File: src/rtl/param_cpu_pkg.sv
// Shared types and field-layout helpers for the param_cpu core.
// Opcodes, ALU function codes, FSM states and instruction field offsets.
package param_cpu_pkg;

    typedef enum logic [1:0] {
        ADDI    = 2'd0,
        ALU     = 2'd1,
        LOAD_R  = 2'd2,
        STORE_R = 2'd3
    } opcode_e;

    localparam logic [3:0] ADD = 4'd0;
    localparam logic [3:0] SUB = 4'd1;
    localparam logic [3:0] AND = 4'd2;
    localparam logic [3:0] OR  = 4'd3;
    localparam logic [3:0] XOR = 4'd4;

    typedef enum logic [2:0] {
        IDLE,
        DECODE,
        EXEC,
        MEM,
        WB
    } state_e;

    function automatic int func_lsb();
        return 0;
    endfunction

    function automatic int off_lsb();
        return 4;
    endfunction

    function automatic int x3_lsb(input int dw);
        return dw + 4;
    endfunction

    function automatic int x2_lsb(input int rb, input int dw);
        return rb + dw + 4;
    endfunction

    function automatic int x1_lsb(input int rb, input int dw);
        return 2 * rb + dw + 4;
    endfunction

    function automatic int op_lsb(input int rb, input int dw);
        return 3 * rb + dw + 4;
    endfunction

    function automatic int instr_width(input int rb, input int dw);
        return 2 + 3 * rb + dw + 4;
    endfunction

endpackage

File: src/rtl/param_cpu_alu.sv
// Combinational ALU for param_cpu: ADD/SUB with carry/borrow, AND/OR/XOR.
// Function codes above XOR produce zero and are treated as NOP by the core.
module param_cpu_alu
    import param_cpu_pkg::*;
#(
    parameter int DATA_WIDTH = 8
) (
    input  logic [DATA_WIDTH-1:0] a,
    input  logic [DATA_WIDTH-1:0] b,
    input  logic [3:0]            func,
    output logic [DATA_WIDTH-1:0] result,
    output logic                  carry,
    output logic                  zero
);

    logic [DATA_WIDTH:0] wide;

    // One extra bit holds carry (ADD) or borrow (SUB); logic ops clear it
    always_comb begin
        wide = '0;
        case (func)
            ADD:     wide = {1'b0, a} + {1'b0, b};
            SUB:     wide = {1'b0, a} - {1'b0, b};
            AND:     wide = {1'b0, a & b};
            OR:      wide = {1'b0, a | b};
            XOR:     wide = {1'b0, a ^ b};
            default: wide = '0;
        endcase
    end

    assign result = wide[DATA_WIDTH-1:0];
    assign carry  = wide[DATA_WIDTH];
    assign zero   = (result == '0);

endmodule

File: src/rtl/param_cpu.sv
// Multi-cycle load/store core with valid/ready instruction intake.
// Define PARAM_CPU_DBG_PORT_EN to expose the dbg_sel/dbg_data register read port.
module param_cpu
    import param_cpu_pkg::*;
#(
    parameter int DATA_WIDTH  = 8,
    parameter int ADDR_BITS   = 5,
    parameter int REG_BITS    = 2,
    parameter int INSTR_WIDTH = 20
) (
    input  logic                   clk,
    input  logic                   rst,
    input  logic [INSTR_WIDTH-1:0] instruction,
    input  logic                   instr_valid,
    output logic                   instr_ready,
    output logic                   retire,
    output logic                   flag_z,
    output logic                   flag_c
`ifdef PARAM_CPU_DBG_PORT_EN
    ,
    input  logic [REG_BITS-1:0]    dbg_sel,
    output logic [DATA_WIDTH-1:0]  dbg_data
`endif
);

    localparam int NREG = 2 ** REG_BITS;
    localparam int NMEM = 2 ** ADDR_BITS;
    localparam int OP_L = op_lsb(REG_BITS, DATA_WIDTH);
    localparam int X1_L = x1_lsb(REG_BITS, DATA_WIDTH);
    localparam int X2_L = x2_lsb(REG_BITS, DATA_WIDTH);
    localparam int X3_L = x3_lsb(DATA_WIDTH);
    localparam int OF_L = off_lsb();
    localparam int FN_L = func_lsb();

    if (INSTR_WIDTH != instr_width(REG_BITS, DATA_WIDTH)) begin : g_width_chk
        $error("param_cpu: INSTR_WIDTH must equal 2+3*REG_BITS+DATA_WIDTH+4");
    end

    state_e state, state_nx;

    logic [INSTR_WIDTH-1:0] ir;
    logic [DATA_WIDTH-1:0]  regs [NREG];
    logic [DATA_WIDTH-1:0]  dmem [NMEM];
    logic [DATA_WIDTH-1:0]  opd1, opd2, opd3, res;
    logic [ADDR_BITS-1:0]   addr;
    logic                   res_c, res_z;

    opcode_e               op;
    logic [REG_BITS-1:0]   x1, x2, x3;
    logic [DATA_WIDTH-1:0] off;
    logic [3:0]            fn;
    logic                  fn_ok;

    assign op    = opcode_e'(ir[OP_L +: 2]);
    assign x1    = ir[X1_L +: REG_BITS];
    assign x2    = ir[X2_L +: REG_BITS];
    assign x3    = ir[X3_L +: REG_BITS];
    assign off   = ir[OF_L +: DATA_WIDTH];
    assign fn    = ir[FN_L +: 4];
    assign fn_ok = (fn <= XOR);

    logic [DATA_WIDTH-1:0] alu_b, alu_res;
    logic [3:0]            alu_fn;
    logic                  alu_c, alu_z;
    logic [DATA_WIDTH:0]   addr_sum;

    assign alu_b    = (op == ADDI) ? off : opd3;
    assign alu_fn   = (op == ADDI) ? ADD : fn;
    assign addr_sum = {1'b0, opd2} + {1'b0, off};

    param_cpu_alu #(
        .DATA_WIDTH(DATA_WIDTH)
    ) u_alu (
        .a     (opd2),
        .b     (alu_b),
        .func  (alu_fn),
        .result(alu_res),
        .carry (alu_c),
        .zero  (alu_z)
    );

    assign instr_ready = (state == IDLE);

    // State register; reset wins over any in-flight instruction
    always_ff @(posedge clk) begin
        if (rst) state <= IDLE;
        else     state <= state_nx;
    end

    // Next-state: memory ops detour through MEM, STORE retires from there
    always_comb begin
        state_nx = state;
        unique case (state)
            IDLE:    if (instr_valid) state_nx = DECODE;
            DECODE:  state_nx = EXEC;
            EXEC:    state_nx = (op == LOAD_R || op == STORE_R) ? MEM : WB;
            MEM:     state_nx = (op == LOAD_R) ? WB : IDLE;
            WB:      state_nx = IDLE;
            default: state_nx = IDLE;
        endcase
    end

    // Retire pulses for the cycle after the completing edge
    always_ff @(posedge clk) begin
        if (rst) retire <= 1'b0;
        else     retire <= (state == WB) || (state == MEM && op == STORE_R);
    end

    // Per-instruction working registers; no reset needed, IDLE gates them
    always_ff @(posedge clk) begin
        if (!rst && state == IDLE && instr_valid) ir <= instruction;
        if (state == DECODE) begin
            opd1 <= regs[x1];
            opd2 <= regs[x2];
            opd3 <= regs[x3];
        end
        if (state == EXEC) begin
            res   <= alu_res;
            res_c <= alu_c;
            res_z <= alu_z;
            addr  <= ADDR_BITS'(addr_sum);
        end
        if (state == MEM && op == LOAD_R) res <= dmem[addr];
    end

    // Architectural state: register file, data memory and flags
    always_ff @(posedge clk) begin
        if (rst) begin
            for (int i = 0; i < NREG; i++) regs[i] <= DATA_WIDTH'(i);
            for (int i = 0; i < NMEM; i++) dmem[i] <= '0;
            flag_z <= 1'b0;
            flag_c <= 1'b0;
        end else begin
            if (state == MEM && op == STORE_R) dmem[addr] <= opd1;
            if (state == WB) begin
                if (op != ALU || fn_ok) regs[x1] <= res;
                if (op == ADDI || (op == ALU && fn_ok)) begin
                    flag_z <= res_z;
                    flag_c <= res_c;
                end
            end
        end
    end

`ifdef PARAM_CPU_DBG_PORT_EN
    assign dbg_data = regs[dbg_sel];
`else
`endif

endmodule

File: config.mk
export PLATFORM = asap7
export DESIGN_NAME = param_cpu
export DESIGN_NICKNAME = d
export VERILOG_FILES = /design/src/rtl/param_cpu_pkg.sv /design/src/rtl/param_cpu_alu.sv /design/src/rtl/param_cpu.sv
export SDC_FILE = /design/constraint.sdc
export NUM_CORES = 1
export LEC_CHECK = 0
export BUFFER_PORTS_ARGS = -buffer_cell BUFx4_ASAP7_75t_R
export CORE_MARGIN = 3
export CORE_UTILIZATION = 65
export CORNER = TC
export DETAILED_ROUTE_END_ITERATION = 10
export PLACE_DENSITY = 0.84
export SYNTH_ARGS = -nofsm -noshare
export SYNTH_HDL_FRONTEND = slang
export SYNTH_SLANG_ARGS = --single-unit
File: constraint.sdc
# times in ps, capacitances in fF
create_clock -name clk -period 650 [get_ports clk]
set_input_delay 0 -clock clk [delete_from_list [all_inputs] [get_ports clk]]
set_output_delay 0 -clock clk [all_outputs]
set_load 2 [all_outputs]
# --- Yosys cells after proc, flatten, opt, wreduce, memory -nomap -nowiden ---
# Memories as Yosys holds them, arrays and structs flattened. A register that Yosys moved wholly into a read port is not among the register bits.
# Index checks and enable logic that the tools add are counted.
totals:
  regBits: 41
  latch_bits: 0
  mem_bits_rw: 288
  mem_bits_ro: 0
  inputBits: 23
  out_inout_bits: 4
  wordCells: 74
  n_memories: 2
memory_table:
  columns: ["name", "depth", "word_bits", "read_ports", "rd_ports_with_merged_regs", "write_ports", "line", "source"]
  rows:
  - ["dmem", 32, 8, 1, 1, 32, "param_cpu.sv:43", "logic [DATA_WIDTH-1:0] dmem [NMEM];"]
  - ["regs", 4, 8, 3, 3, 4, "param_cpu.sv:42", "logic [DATA_WIDTH-1:0] regs [NREG];"]
op_classes:
  addsub: 3
  n_mul: 0
  div_mod_pow: 0
  magnitude_cmp: 1
  eq_ne: 13
  n_shift: 0
  muxes: 25
  n_bitwise: 3
  n_reduce_logical: 18
op_table:
  columns: ["cell", "n"]
  rows:
  - ["$pmux 9 s5", 1]
  - ["$mux 8", 5]
  - ["$reduce_or 8->1", 2]
  - ["$pmux 3 s4", 1]
  - ["$mux 1", 11]
  - ["$mux 5", 2]
  - ["$add 8x8->9", 1]
  - ["$mux 3", 3]
  - ["$sub 8x8->9", 1]
  - ["$and 8x8->8", 1]
  - ["$eq 4x2->1 const B", 2]
  - ["$logic_not 8->1", 1]
  - ["$or 8x8->8", 1]
  - ["$xor 8x8->8", 1]
  - ["$eq 3x2->1 const B", 2]
  - ["$add 5x5->5", 1]
  - ["$logic_and 1x1->1", 5]
  - ["$eq 2x2->1 const B", 2]
  - ["$eq 4x1->1 const B", 1]
  - ["$eq 4x3->1 const B", 1]
  - ["$le 4x3->1 const B", 1]
  - ["$logic_not 4->1", 1]
  - ["$logic_or 1x1->1", 4]
  - ["$mux 4", 1]
  - ["11 further kinds", 11]

# --- Depth between registers and ports, before layout ---
# Gate-level depths: netlist of run 1.
depth:
  depth_word: 8
  ltp_mapped: 14

# --- Hierarchy ---
# A second synthesis of run 1 with hierarchy kept.
unflattened:
  cells_unflattened: 2122
  hier_area_um2: 275.372
modules_own_cells:
  columns: ["mod", "n_inst", "cells_each", "area_each_um2", "seq_area_each_um2"]
  rows:
  - ["param_cpu", 1, 1967, 257.760, 104.393]
  - ["param_cpu_alu", 1, 155, 17.613, 0.000]

# --- Worst setup path after synthesis of run 1 ---
# No wires, ideal clock.
synth_timing:
  path_kind: "register to register"
  from: "reg ir[19]"
  to: "reg res_z"
  arrival_ps: 447.7
  required_ps: 643.5
  path_slack_ps: 195.8
  stages_incl_launch_ff: 14
  cell_sequence: "DFFHQNx1 BUFx6f AND2x2 OR5x2 OA211x2 OR2x6 AOI21x1 FAx1 MAJx2 AO21x1 MAJx2 OR4x1 AND3x1 AO32x2"
synth_via:
  elab_chain_len: 5
synth_lines:
  columns: ["element", "line", "source"]
  rows:
  - ["start, declared", "param_cpu.sv:41", "logic [INSTR_WIDTH-1:0] ir;"]
  - ["start signal, assigned", "param_cpu.sv:111", "if (!rst && state == IDLE && instr_valid) ir <= instruction;"]
  - ["$logic_not 2->1 *", "param_cpu.sv:67, param_cpu.sv:68", null]
  - ["$mux 8 / $mux 4 (equally long branches)", "param_cpu.sv:67, param_cpu.sv:68", null]
  - ["$sub 8x8->9 (tied with other cells)", "param_cpu_alu.sv:23", "SUB: wide = {1'b0, a} - {1'b0, b};"]
  - ["$pmux 9 s5 *", "param_cpu_alu.sv:21", "case (func)"]
  - ["$logic_not 8->1 *", "param_cpu_alu.sv:33", "assign zero = (result == '0);"]
  - ["end signal, assigned", "param_cpu.sv:120", "res_z <= alu_z;"]
  - ["end, declared", "param_cpu.sv:46", "logic res_c, res_z;"]
# Mark *: on every way between the ends. The rest lies on a longest branch, timed or not.
# A chain may end at the register's enable or synchronous reset.

# --- Final worst setup path of run 1 ---
# Ends and elaborated chain as after synthesis.

==> impl_metrics.ini, run 1 <==
[run_status]
status = completed

[worst_setup_path]
critical-path-max-stage-delay_ps = 107
rr_worst_depth = 10
cp.arrival_ps = 651
cpMaxStageDelayCell = DFFHQNx1
start_kind = flip-flop
crit_type = flip-flop to flip-flop
critPathRequiredTime_ps = 747
r2r-start = ir[19]$_DFFE_PP_
path_delay_family = simple AND/OR/NAND/NOR gates
crit_chain = NAND2x2 > AND5x1 > NOR2x1 > OA21x2 > AO221x1 > OA211x2 > NAND2x1 > OR3x1 > NOR3x1 > AO32x2
end_kind = flip-flop
cp_num_buf_inv = 0
r2r_slack_ps = 96
r2r_end = res_z$_DFFE_PP_
critPathMaxFanout = 17

[hold_path]
min_path_cells = 7
hp-class = primary input to flip-flop
hold_start = instruction[3]
whs_endpoint = ir[3]$_DFFE_PP_

[cells_and_area]
final_common_cell = OR3x1
area_growth_pct = 4.46
fillCellCount = 2026
layout.cells.most_common_list = 363 x OR3x1, 348 x DFFHQNx1, 295 x OAI21x1, 172 x OA211x2, 171 x INVx1
layout-drive-gt1-share_pct = 26.1
antennaDiodeCount = 0
final_cell_area_um2 = 285
ff_latch_area_um2 = 105
multi_input_area_um2 = 146
layout.nets = 2203

[global_route]
gr-total-overflow = 0
grt_pass1_vias = 17800
grt_pass1_wl_um = 9380
grt_max_degree = 201
grt.total_usage_pct = 10.1

[power]
leakage_uw = 0.262
power_density_mw_per_mm2 = 8570
peakVddDrop_mv = 5.37

[clock_network]
cts_resized = 0
cts_buffers = 43
cts_sinks = 358
ctsHoldBuffers = 107
insertion_delay_ps = 106
path_clk_slew_ps = 18
cts_max_path_buffers = 3
cts_tree = done
clockRootBuffer = BUFx4
postCtsSetupRepairBufs = 0
h-tree-depth = 2

[place]
place_area_um2 = 267
port_buffers = 26
dp.final_hpwl_um = 3730
place.gp.congestion = 0.576

[synthesis]
synth-seq-area-share_pct = 38.2
yosysTopAreaCellShare_pct = 38.2
synth_area_leaders = DFFHQNx1 38%, OAI21x1 13%, OR3x1 12%
yosysTopAreaCell = DFFHQNx1
yosysWarnings = 1
synth_cell_types = 47
synth_area_um2 = 273
synthCells = 2176
synth_fp_nets = 2203
syn_avg_cell_area_um2 = 0.126
ys_ff_latch = 358

[sta]
tightest_slew_ps = 274
whs_ps = 9.20
max_freq_mhz = 1800
setup_viol = 0
hold_violations = 0
setup_tns_ps = 0
period_share_pct = 85.2
finalClockSkew_ps = 9.21
layout_min_cycle_time_ps = 554
maxSlewViolCount = 0
relSlewSlack_pct = 14.3
rsz0062_at_grt = no

[route]
ant_nets = 0
wl_um = 6110
drcViolationCount = 0
drt_iter0_markers = 635
dr.pass1.iters = 4
routedWlPerCell_um = 2.60
drt-vias-per-instance = 8.56
vias = 20100

[floorplanning]
core_um2 = 414
floorplan.die.width_um = 26.5
dieArea_um2 = 702
fp.dieH_um = 26.5
start_util_pct = 65.9
ioPinCount = 27
row_count = 75

[job]
maxCapViolations = 0
-- flip-flops by register name (all words and copies together), names as in the netlist, named ones only --
name,count
dmem,256
flag_z,1
flag_c,1
state,3
res_z,1
regs,32
ir,20
opd1,8
addr,5
retire,1
res,8
opd2,8
res_c,1
opd3,8
-- per-stage QoR --
step	util, %	cells	total power, µW	worst slack [ps]
5_1_grt	68.8	2353	2500	94.1
6_report	68.8	2353	2450	95.9
4_1_cts	68.7	2352	2420	120
3_3_place_gp	64.4	2173	1890	134
2_1_floorplan	-	2176	1800	196
3_5_place_dp	64.4	2173	1910	126
-- cells by family (layout without fill, tap and decap cells) --
kind of cell / after synthesis / after routing / synth area share [%]
AO/OA/AOI/OAI: 649 / 649 / 26.8
adder cells (fa/ha/maj): 6 / 6 / 0.395
AND/OR/NAND/NOR: 780 / 780 / 25.4
buffers and inverters: 366 / 393 / 8.23
XOR/XNOR: 17 / 17 / 1.01
flip-flops: 358 / 358 / 38.2
-- worst min-delay path: cells and delay by family --
family,cells,cell delay [ps]
AO/OA/AOI/OAI,1,19
buffers and inverters,6,109
-- synthesized netlist by cell type (all sizes together) --
cell    count
OR3       363
DFFHQN    358
OAI21     295
BUF       193
INV       173
OA211     172
NAND2     164
AO21      106
AND2       89
AND3       63
NOR2       46
OR2        35
AOI21      34
OA21       17
XNOR2      11
AO221       9
AO32        9
OR4         6
XOR2        6
AND5        4
FA          4
AND4        3
OAI22       3
OR5         3
AOI211      2
MAJ         2
NAND3       2
NOR3        2
AO31        1
OA221       1
-- how the worst max path moves through the flow --
| stage | from | end | slack (ps) | depth (start not counted) |
|---|---|---|---|---|
| after floorplan | ir[19]$_DFFE_PP_ | res_z$_DFFE_PP_ | 196 | 13 |
| after global placement | ir[19]$_DFFE_PP_ | res_z$_DFFE_PP_ | 134 | 12 |
| after detailed placement | ir[19]$_DFFE_PP_ | res_z$_DFFE_PP_ | 126 | 12 |
| after CTS | ir[19]$_DFFE_PP_ | res_z$_DFFE_PP_ | 120 | 12 |
| after global routing | ir[19]$_DFFE_PP_ | res_z$_DFFE_PP_ | 94 | 10 |
| final | ir[19]$_DFFE_PP_ | res_z$_DFFE_PP_ | 96 | 10 |
-- layer usage --
metal	vias to the layer above	wire, µm	track usage, %
M1	7510	-	-
M2	10900	2100	23.6
M3	1604	3020	20.4
M4	152	833	2.72
M5	0	167	2.00
M6	0	0	0
M7	-	0	0
-- cell type report --
cell class / count / area share [%]
clock buffer: 72 / 3.58
inverter: 173 / 2.66
multi-input combinational: 1452 / 51.3
sequential: 358 / 36.6
tap: 150 / 1.53
timing repair buffer: 148 / 4.31
-- power breakdown --
group / total, µW / internal, µW / switching, µW / leakage, µW
Sequential: 919 / 741 / 178 / 0.0794
Clock: 517 / 285 / 232 / 0.0132
Combinational: 1010 / 487 / 523 / 0.169
Power figures use the tool's default switching activity.
==> run 2: changes to the inputs <==
--- a/config.mk
+++ b/config.mk
@@ -10,6 +10,7 @@
 export CORE_UTILIZATION = 65
 export CORNER = TC
 export DETAILED_ROUTE_END_ITERATION = 10
+export GPL_TIMING_DRIVEN = 0
 export PLACE_DENSITY = 0.84
 export SYNTH_ARGS = -nofsm -noshare
 export SYNTH_HDL_FRONTEND = slang
==> impl_metrics.ini, run 2 (same netlist as run 1, synthesis figures left out) <==
[sta]
period_share_pct = 75.4
rsz0062_at_grt = no
hold_violations = 0
max_freq_mhz = 2040
relSlewSlack_pct = 68.5
setup_tns_ps = 0
finalClockSkew_ps = 8.62
tightest_slew_ps = 101
layout_min_cycle_time_ps = 490
maxSlewViolCount = 0
setup_viol = 0

[cells_and_area]
fin_util_pct = 71.7
area_growth_pct = 8.74
layout.nets = 2382
layout-drive-gt1-share_pct = 31.0
final_common_cell = OR3x1
layout.cells.most_common_list = 363 x OR3x1, 358 x DFFHQNx1, 299 x BUFx2, 295 x OAI21x1, 172 x OA211x2
top_regs = dmem (256), regs (32), ir (20)
fillCellCount = 2061
regMostFlops = dmem
largest_reg_flops = 256
antennaDiodeCount = 0

[route]
wl_um = 7510
vias = 22000
drt-vias-per-instance = 8.70
routedWlPerCell_um = 2.97
drcViolationCount = 0
ant_nets = 0
dr.pass1.iters = 4
drt_iter0_markers = 756

[clock_network]
cts_sinks = 358
h-tree-depth = 2
cts_resized = 0
postCtsSetupRepairBufs = 0
clockRootBuffer = BUFx4
path_clk_slew_ps = 17
cts_buffers = 43
insertion_delay_ps = 107
ctsHoldBuffers = 108
cts_max_path_buffers = 3
cts_tree = done

[floorplanning]
fp.dieH_um = 26.5
start_util_pct = 65.9
ioPinCount = 27
row_count = 75
floorplan.die.width_um = 26.5
dieArea_um2 = 702
core_um2 = 414

[job]
maxCapViolations = 0

[run_status]
status = completed

[global_route]
grt_pass1_wl_um = 10900
grt_max_degree = 12
grt.total_usage_pct = 12.3
gr-total-overflow = 0
grt_pass1_vias = 19000

[worst_setup_path]
start_kind = flip-flop
crit_chain = INVx1 > OR5x2 > OA211x2 > OR2x6 > AOI21x1 > FAx1 > MAJx2 > AO21x1 > MAJx2 > OR4x1 > AND3x1 > AO32x2
cpMostUsedCell = MAJx2
cp.arrival_ps = 589
critical-path-max-stage-delay_ps = 72
rr_worst_depth = 12
crit_cells = 12
path_delay_family = simple AND/OR/NAND/NOR gates
crit_type = flip-flop to flip-flop
critPathMaxFanout = 6
end_kind = flip-flop
critPathRequiredTime_ps = 749
cpMaxStageDelayCell = DFFHQNx1
cp_num_buf_inv = 1

[place]
dp.final_hpwl_um = 5250
place.gp.congestion = 0.654
port_buffers = 26

[hold_path]
min_path_cells = 7
hp-class = primary input to flip-flop

[power]
power_density_mw_per_mm2 = 8560
leakage_uw = 0.275
peakVddDrop_mv = 4.11
total_power_uw = 2540
run 2: per-layer routing:
| layer | up-vias | track usage, % | wire length [µm] |
|---|---|---|---|
| M1 | 7862 | - | - |
| M2 | 11700 | 27.8 | 2370 |
| M3 | 2188 | 24.6 | 3570 |
| M4 | 264 | 3.86 | 1250 |
| M5 | 12 | 3.46 | 312 |
| M6 | 0 | 0 | 3 |
| M7 | - | 0 | 0 |
run 2: final cells by class:
class	count	area, µm²	share of cell area [%]
Sequential cell	358	104	35.1
Multi-Input combinational cell	1452	146	49.2
Tap cell	150	4.37	1.47
Buffer	193	14.9	5.01
Inverter	173	7.60	2.56
Clock buffer	62	8.76	2.95
Timing Repair Buffer	134	10.5	3.54
Clock inverter	3	0.219	0.0736
run 2: path summary, 6_finish.rpt:
path | start | endpoint | slack [ps]
max | ir[2]$_DFFE_PP_ | res_z$_DFFE_PP_ | 160
min | instruction[7] | ir[7]$_DFFE_PP_ | 8
max reg2reg | ir[2]$_DFFE_PP_ | res_z$_DFFE_PP_ | 160
min reg2reg | opd3[5]$_DFFE_PP_ | opd3[5]$_DFFE_PP_ | 58
run 2: stage by stage:
step	hold WS [ps]	cells	area, µm²	setup slack (ps)
floorplan	8.20	2176	273	196
finish	8.00	2525	297	160
global placement	32.5	2352	280	172
CTS	3.95	2525	297	163
detailed placement	32.8	2352	280	169
global route	4.75	2525	297	151
run 2: worst min-delay path, cell delays in order:
cell and delay, ps:
BUFx2 15, BUFx2 17, BUFx2 17, BUFx4 24, BUFx2 18, AO21x1 19
BUFx2 18
run 2: power by group:
group / internal (µW) / total (µW) / switching, µW
clock network: 247 / 477 / 229
registers: 738 / 785 / 47.0
logic: 539 / 1280 / 741
total: 1520 / 2540 / 1020
==> run 3: changes to the inputs <==
--- a/config.mk
+++ b/config.mk
@@ -5,13 +5,14 @@
 export SDC_FILE = /design/constraint.sdc
 export NUM_CORES = 1
 export LEC_CHECK = 0
+export ABC_AREA = 1
 export BUFFER_PORTS_ARGS = -buffer_cell BUFx4_ASAP7_75t_R
 export CORE_MARGIN = 3
-export CORE_UTILIZATION = 65
+export CORE_UTILIZATION = 63
 export CORNER = TC
 export DETAILED_ROUTE_END_ITERATION = 10
 export GPL_TIMING_DRIVEN = 0
-export PLACE_DENSITY = 0.84
+export PLACE_DENSITY = 0.82
 export SYNTH_ARGS = -nofsm -noshare
 export SYNTH_HDL_FRONTEND = slang
 export SYNTH_SLANG_ARGS = --single-unit
==> constraint.sdc (replaced) <==
# times in ps, capacitances in fF
create_clock -name clk -period 490 [get_ports clk]
set_input_delay 0 -clock clk [delete_from_list [all_inputs] [get_ports clk]]
set_output_delay 0 -clock clk [all_outputs]
set_load 2 [all_outputs]
==> impl_metrics.ini, run 3 <==
[global_route]
use_m3_pct = 27.8
gr-total-overflow = 0
grt_max_degree = 13
grt.total_usage_pct = 12.7
grt.m4_usage_pct = 4.19
grt_pass1_wl_um = 10800
grt_pass1_vias = 18900
busiest_layer = M3
grtUsagem2_pct = 24.5

[synthesis]
ys_ff_latch = 358
synthCells = 2053
syn_avg_cell_area_um2 = 0.124
synth_commonest_cells = 373 x INVx1, 358 x DFFHQNx1, 272 x AO32x1, 231 x AO21x1, 164 x BUFx2
yosysWarnings = 1
synth_area_leaders = DFFHQNx1 41%, AO32x1 13%, AO21x1 8.0%
synth_fp_nets = 2080
ys.flop_type = DFFHQNx1
async_reset_ff_share_pct = 0
yosysTopAreaCell = DFFHQNx1
yosysMostFrequentCell = INVx1
yosysTopAreaCellShare_pct = 41.1
synth_area_um2 = 254
synth_cell_types = 33
synth-seq-area-share_pct = 41.1

[worst_setup_path]
rr_worst_depth = 15
end_kind = flip-flop
cp.arrival_ps = 546
r2r_end = res_z$_DFFE_PP_
critPathRequiredTime_ps = 582
r2r_slack_ps = 36
start_kind = flip-flop
r2r-start = ir[18]$_DFFE_PP_
crit_type = flip-flop to flip-flop
critPathMaxFanout = 10

[cells_and_area]
final_common_cell = INVx1
regMostFlops = dmem
layout.cells.most_common_list = 373 x INVx1, 358 x DFFHQNx1, 286 x BUFx2, 272 x AO32x1, 231 x AO21x1
largest_reg_flops = 256
layout.nets = 2259
top_regs = dmem (256), regs (32), ir (20)
fillCellCount = 1925
layout-drive-gt1-share_pct = 26.8
area_growth_pct = 10.4
antennaDiodeCount = 0

[clock_network]
path_clk_slew_ps = 16
ctsHoldBuffers = 108
cts_buffers = 43
h-tree-depth = 2
cts_tree = done
cts_resized = 0
postCtsSetupRepairBufs = 0
insertion_delay_ps = 109
cts_max_path_buffers = 3
clockRootBuffer = BUFx4
cts_sinks = 358

[route]
routedWlPerCell_um = 3.10
dr.pass1.iters = 6
wl_um = 7460
ant_nets = 0
vias = 21200
drcViolationCount = 0
drt_iter0_markers = 666
drt-vias-per-instance = 8.80

[floorplanning]
core_um2 = 395
start_util_pct = 64.2
floorplan.die.width_um = 26.1
fp.dieH_um = 26.1
dieArea_um2 = 679
row_count = 73
ioPinCount = 27

[sta]
setup_tns_ps = 0
setup_viol = 0
maxSlewViolCount = 0
setup_ws_ps = 35.6
rsz0062_at_grt = no
period_share_pct = 92.7
whs_ps = 9.22
tightest_slew_ps = 82.5
relSlewSlack_pct = 74.2
max_freq_mhz = 2200
hold_violations = 0
finalClockSkew_ps = 11.3
layout_min_cycle_time_ps = 454

[hold_path]
hold_start = instruction[8]
min_path_cells = 7
whs_endpoint = ir[8]$_DFFE_PP_
hp-class = primary input to flip-flop

[place]
port_buffers = 26
place.gp.congestion = 0.661
dp.final_hpwl_um = 5130
place_ws_ps = 43.1

[power]
leakage_uw = 0.243
peakVddDrop_mv = 5.72
total_power_uw = 3740
power_density_mw_per_mm2 = 13400

[run_status]
status = completed

[job]
maxCapViolations = 0
-- run 3: changes by cell type after synthesis, moves of 22 or more --
cell and change:
AND2x2 -65, OAI21x1 -237, NAND2x1 -67, NOR2x1 +37, AO22x1 +32, OA21x2 +144, AOI21x1 +28, INVx1 +202
OR2x2 -29, AO21x1 +129, AND3x1 -22, AO32x1 +264, OA211x2 -162, OR3x1 -358
-- run 3: layout make-up --
| type | instances | area, µm² | area share (%) |
|---|---|---|---|
| buffer | 168 | 12.5 | 4.47 |
| clock buffer | 75 | 11.4 | 4.09 |
| clock inverter | 2 | 0.146 | 0.0521 |
| inverter | 382 | 16.9 | 6.02 |
| multi-input combinational | 1145 | 120 | 42.8 |
| sequential | 358 | 104 | 37.3 |
| tap | 146 | 4.26 | 1.52 |
| timing repair buffer | 134 | 10.5 | 3.76 |
-- run 3: kinds of logic (layout without fill, tap and decap cells) --
kind of cell,Yosys count,after routing,share of synthesized area [%]
flip-flops,358,358,41.1
AND/OR/NAND/NOR,271,271,9.78
AO/OA/AOI/OAI,856,856,36.3
buffers and inverters,550,761,11.6
adder cells (fa/ha/maj),6,6,0.425
XOR/XNOR,12,12,0.764
-- run 3: metrics by stage --
step | cell area [µm²] | util [%] | std cells
finish | 280 | 70.9 | 2410
global route | 280 | 70.9 | 2410
CTS | 280 | 70.9 | 2410
detailed placement | 261 | 66.0 | 2225
global placement | 261 | 66.0 | 2225
floorplan | 254 | - | 2053
-- run 3: worst max-delay path, stage by stage, from the launching register on --
cell and delay (ps):
DFFHQNx1 76, BUFx4f 38, NAND3x1 15, NAND2x1 34, AOI21x1 26, AOI21x1 21, MAJx2 32, FAx1 44
OA21x2 30, AND3x1 37, NAND2x1 16, NOR2x1 13, NAND2x1 11, NOR3x1 17, NAND2x1 12, OAI21x1 13
-- run 3: routing by layer --
layer	wire, µm	vias to the layer above	share of wire [%]
M7	0	-	0
M5	465	8	6.2
M2	1990	11100	27
M6	9	0	0.12
M1	-	7539	-
M4	1200	357	16
M3	3800	2173	51
-- run 3: worst max-delay path by stage --
| stage | start | cells past startpoint | to | slack (ps) |
|---|---|---|---|---|
| floorplan | ir[18]$_DFFE_PP_ | 15 | res_z$_DFFE_PP_ | 83 |
| global placement | ir[18]$_DFFE_PP_ | 15 | res_z$_DFFE_PP_ | 46 |
| detailed placement | ir[18]$_DFFE_PP_ | 16 | res_z$_DFFE_PP_ | 43 |
| CTS | ir[18]$_DFFE_PP_ | 15 | res_z$_DFFE_PP_ | 44 |
| global route | ir[18]$_DFFE_PP_ | 15 | res_z$_DFFE_PP_ | 20 |
| finish | ir[18]$_DFFE_PP_ | 15 | res_z$_DFFE_PP_ | 36 |
-- run 3: power breakdown --
part	switching (µW)	leakage [µW]	internal (µW)
clock network	318	0.0154	437
logic	1190	0.149	736
registers	69.7	0.0789	995
total	1580	0.243	2170
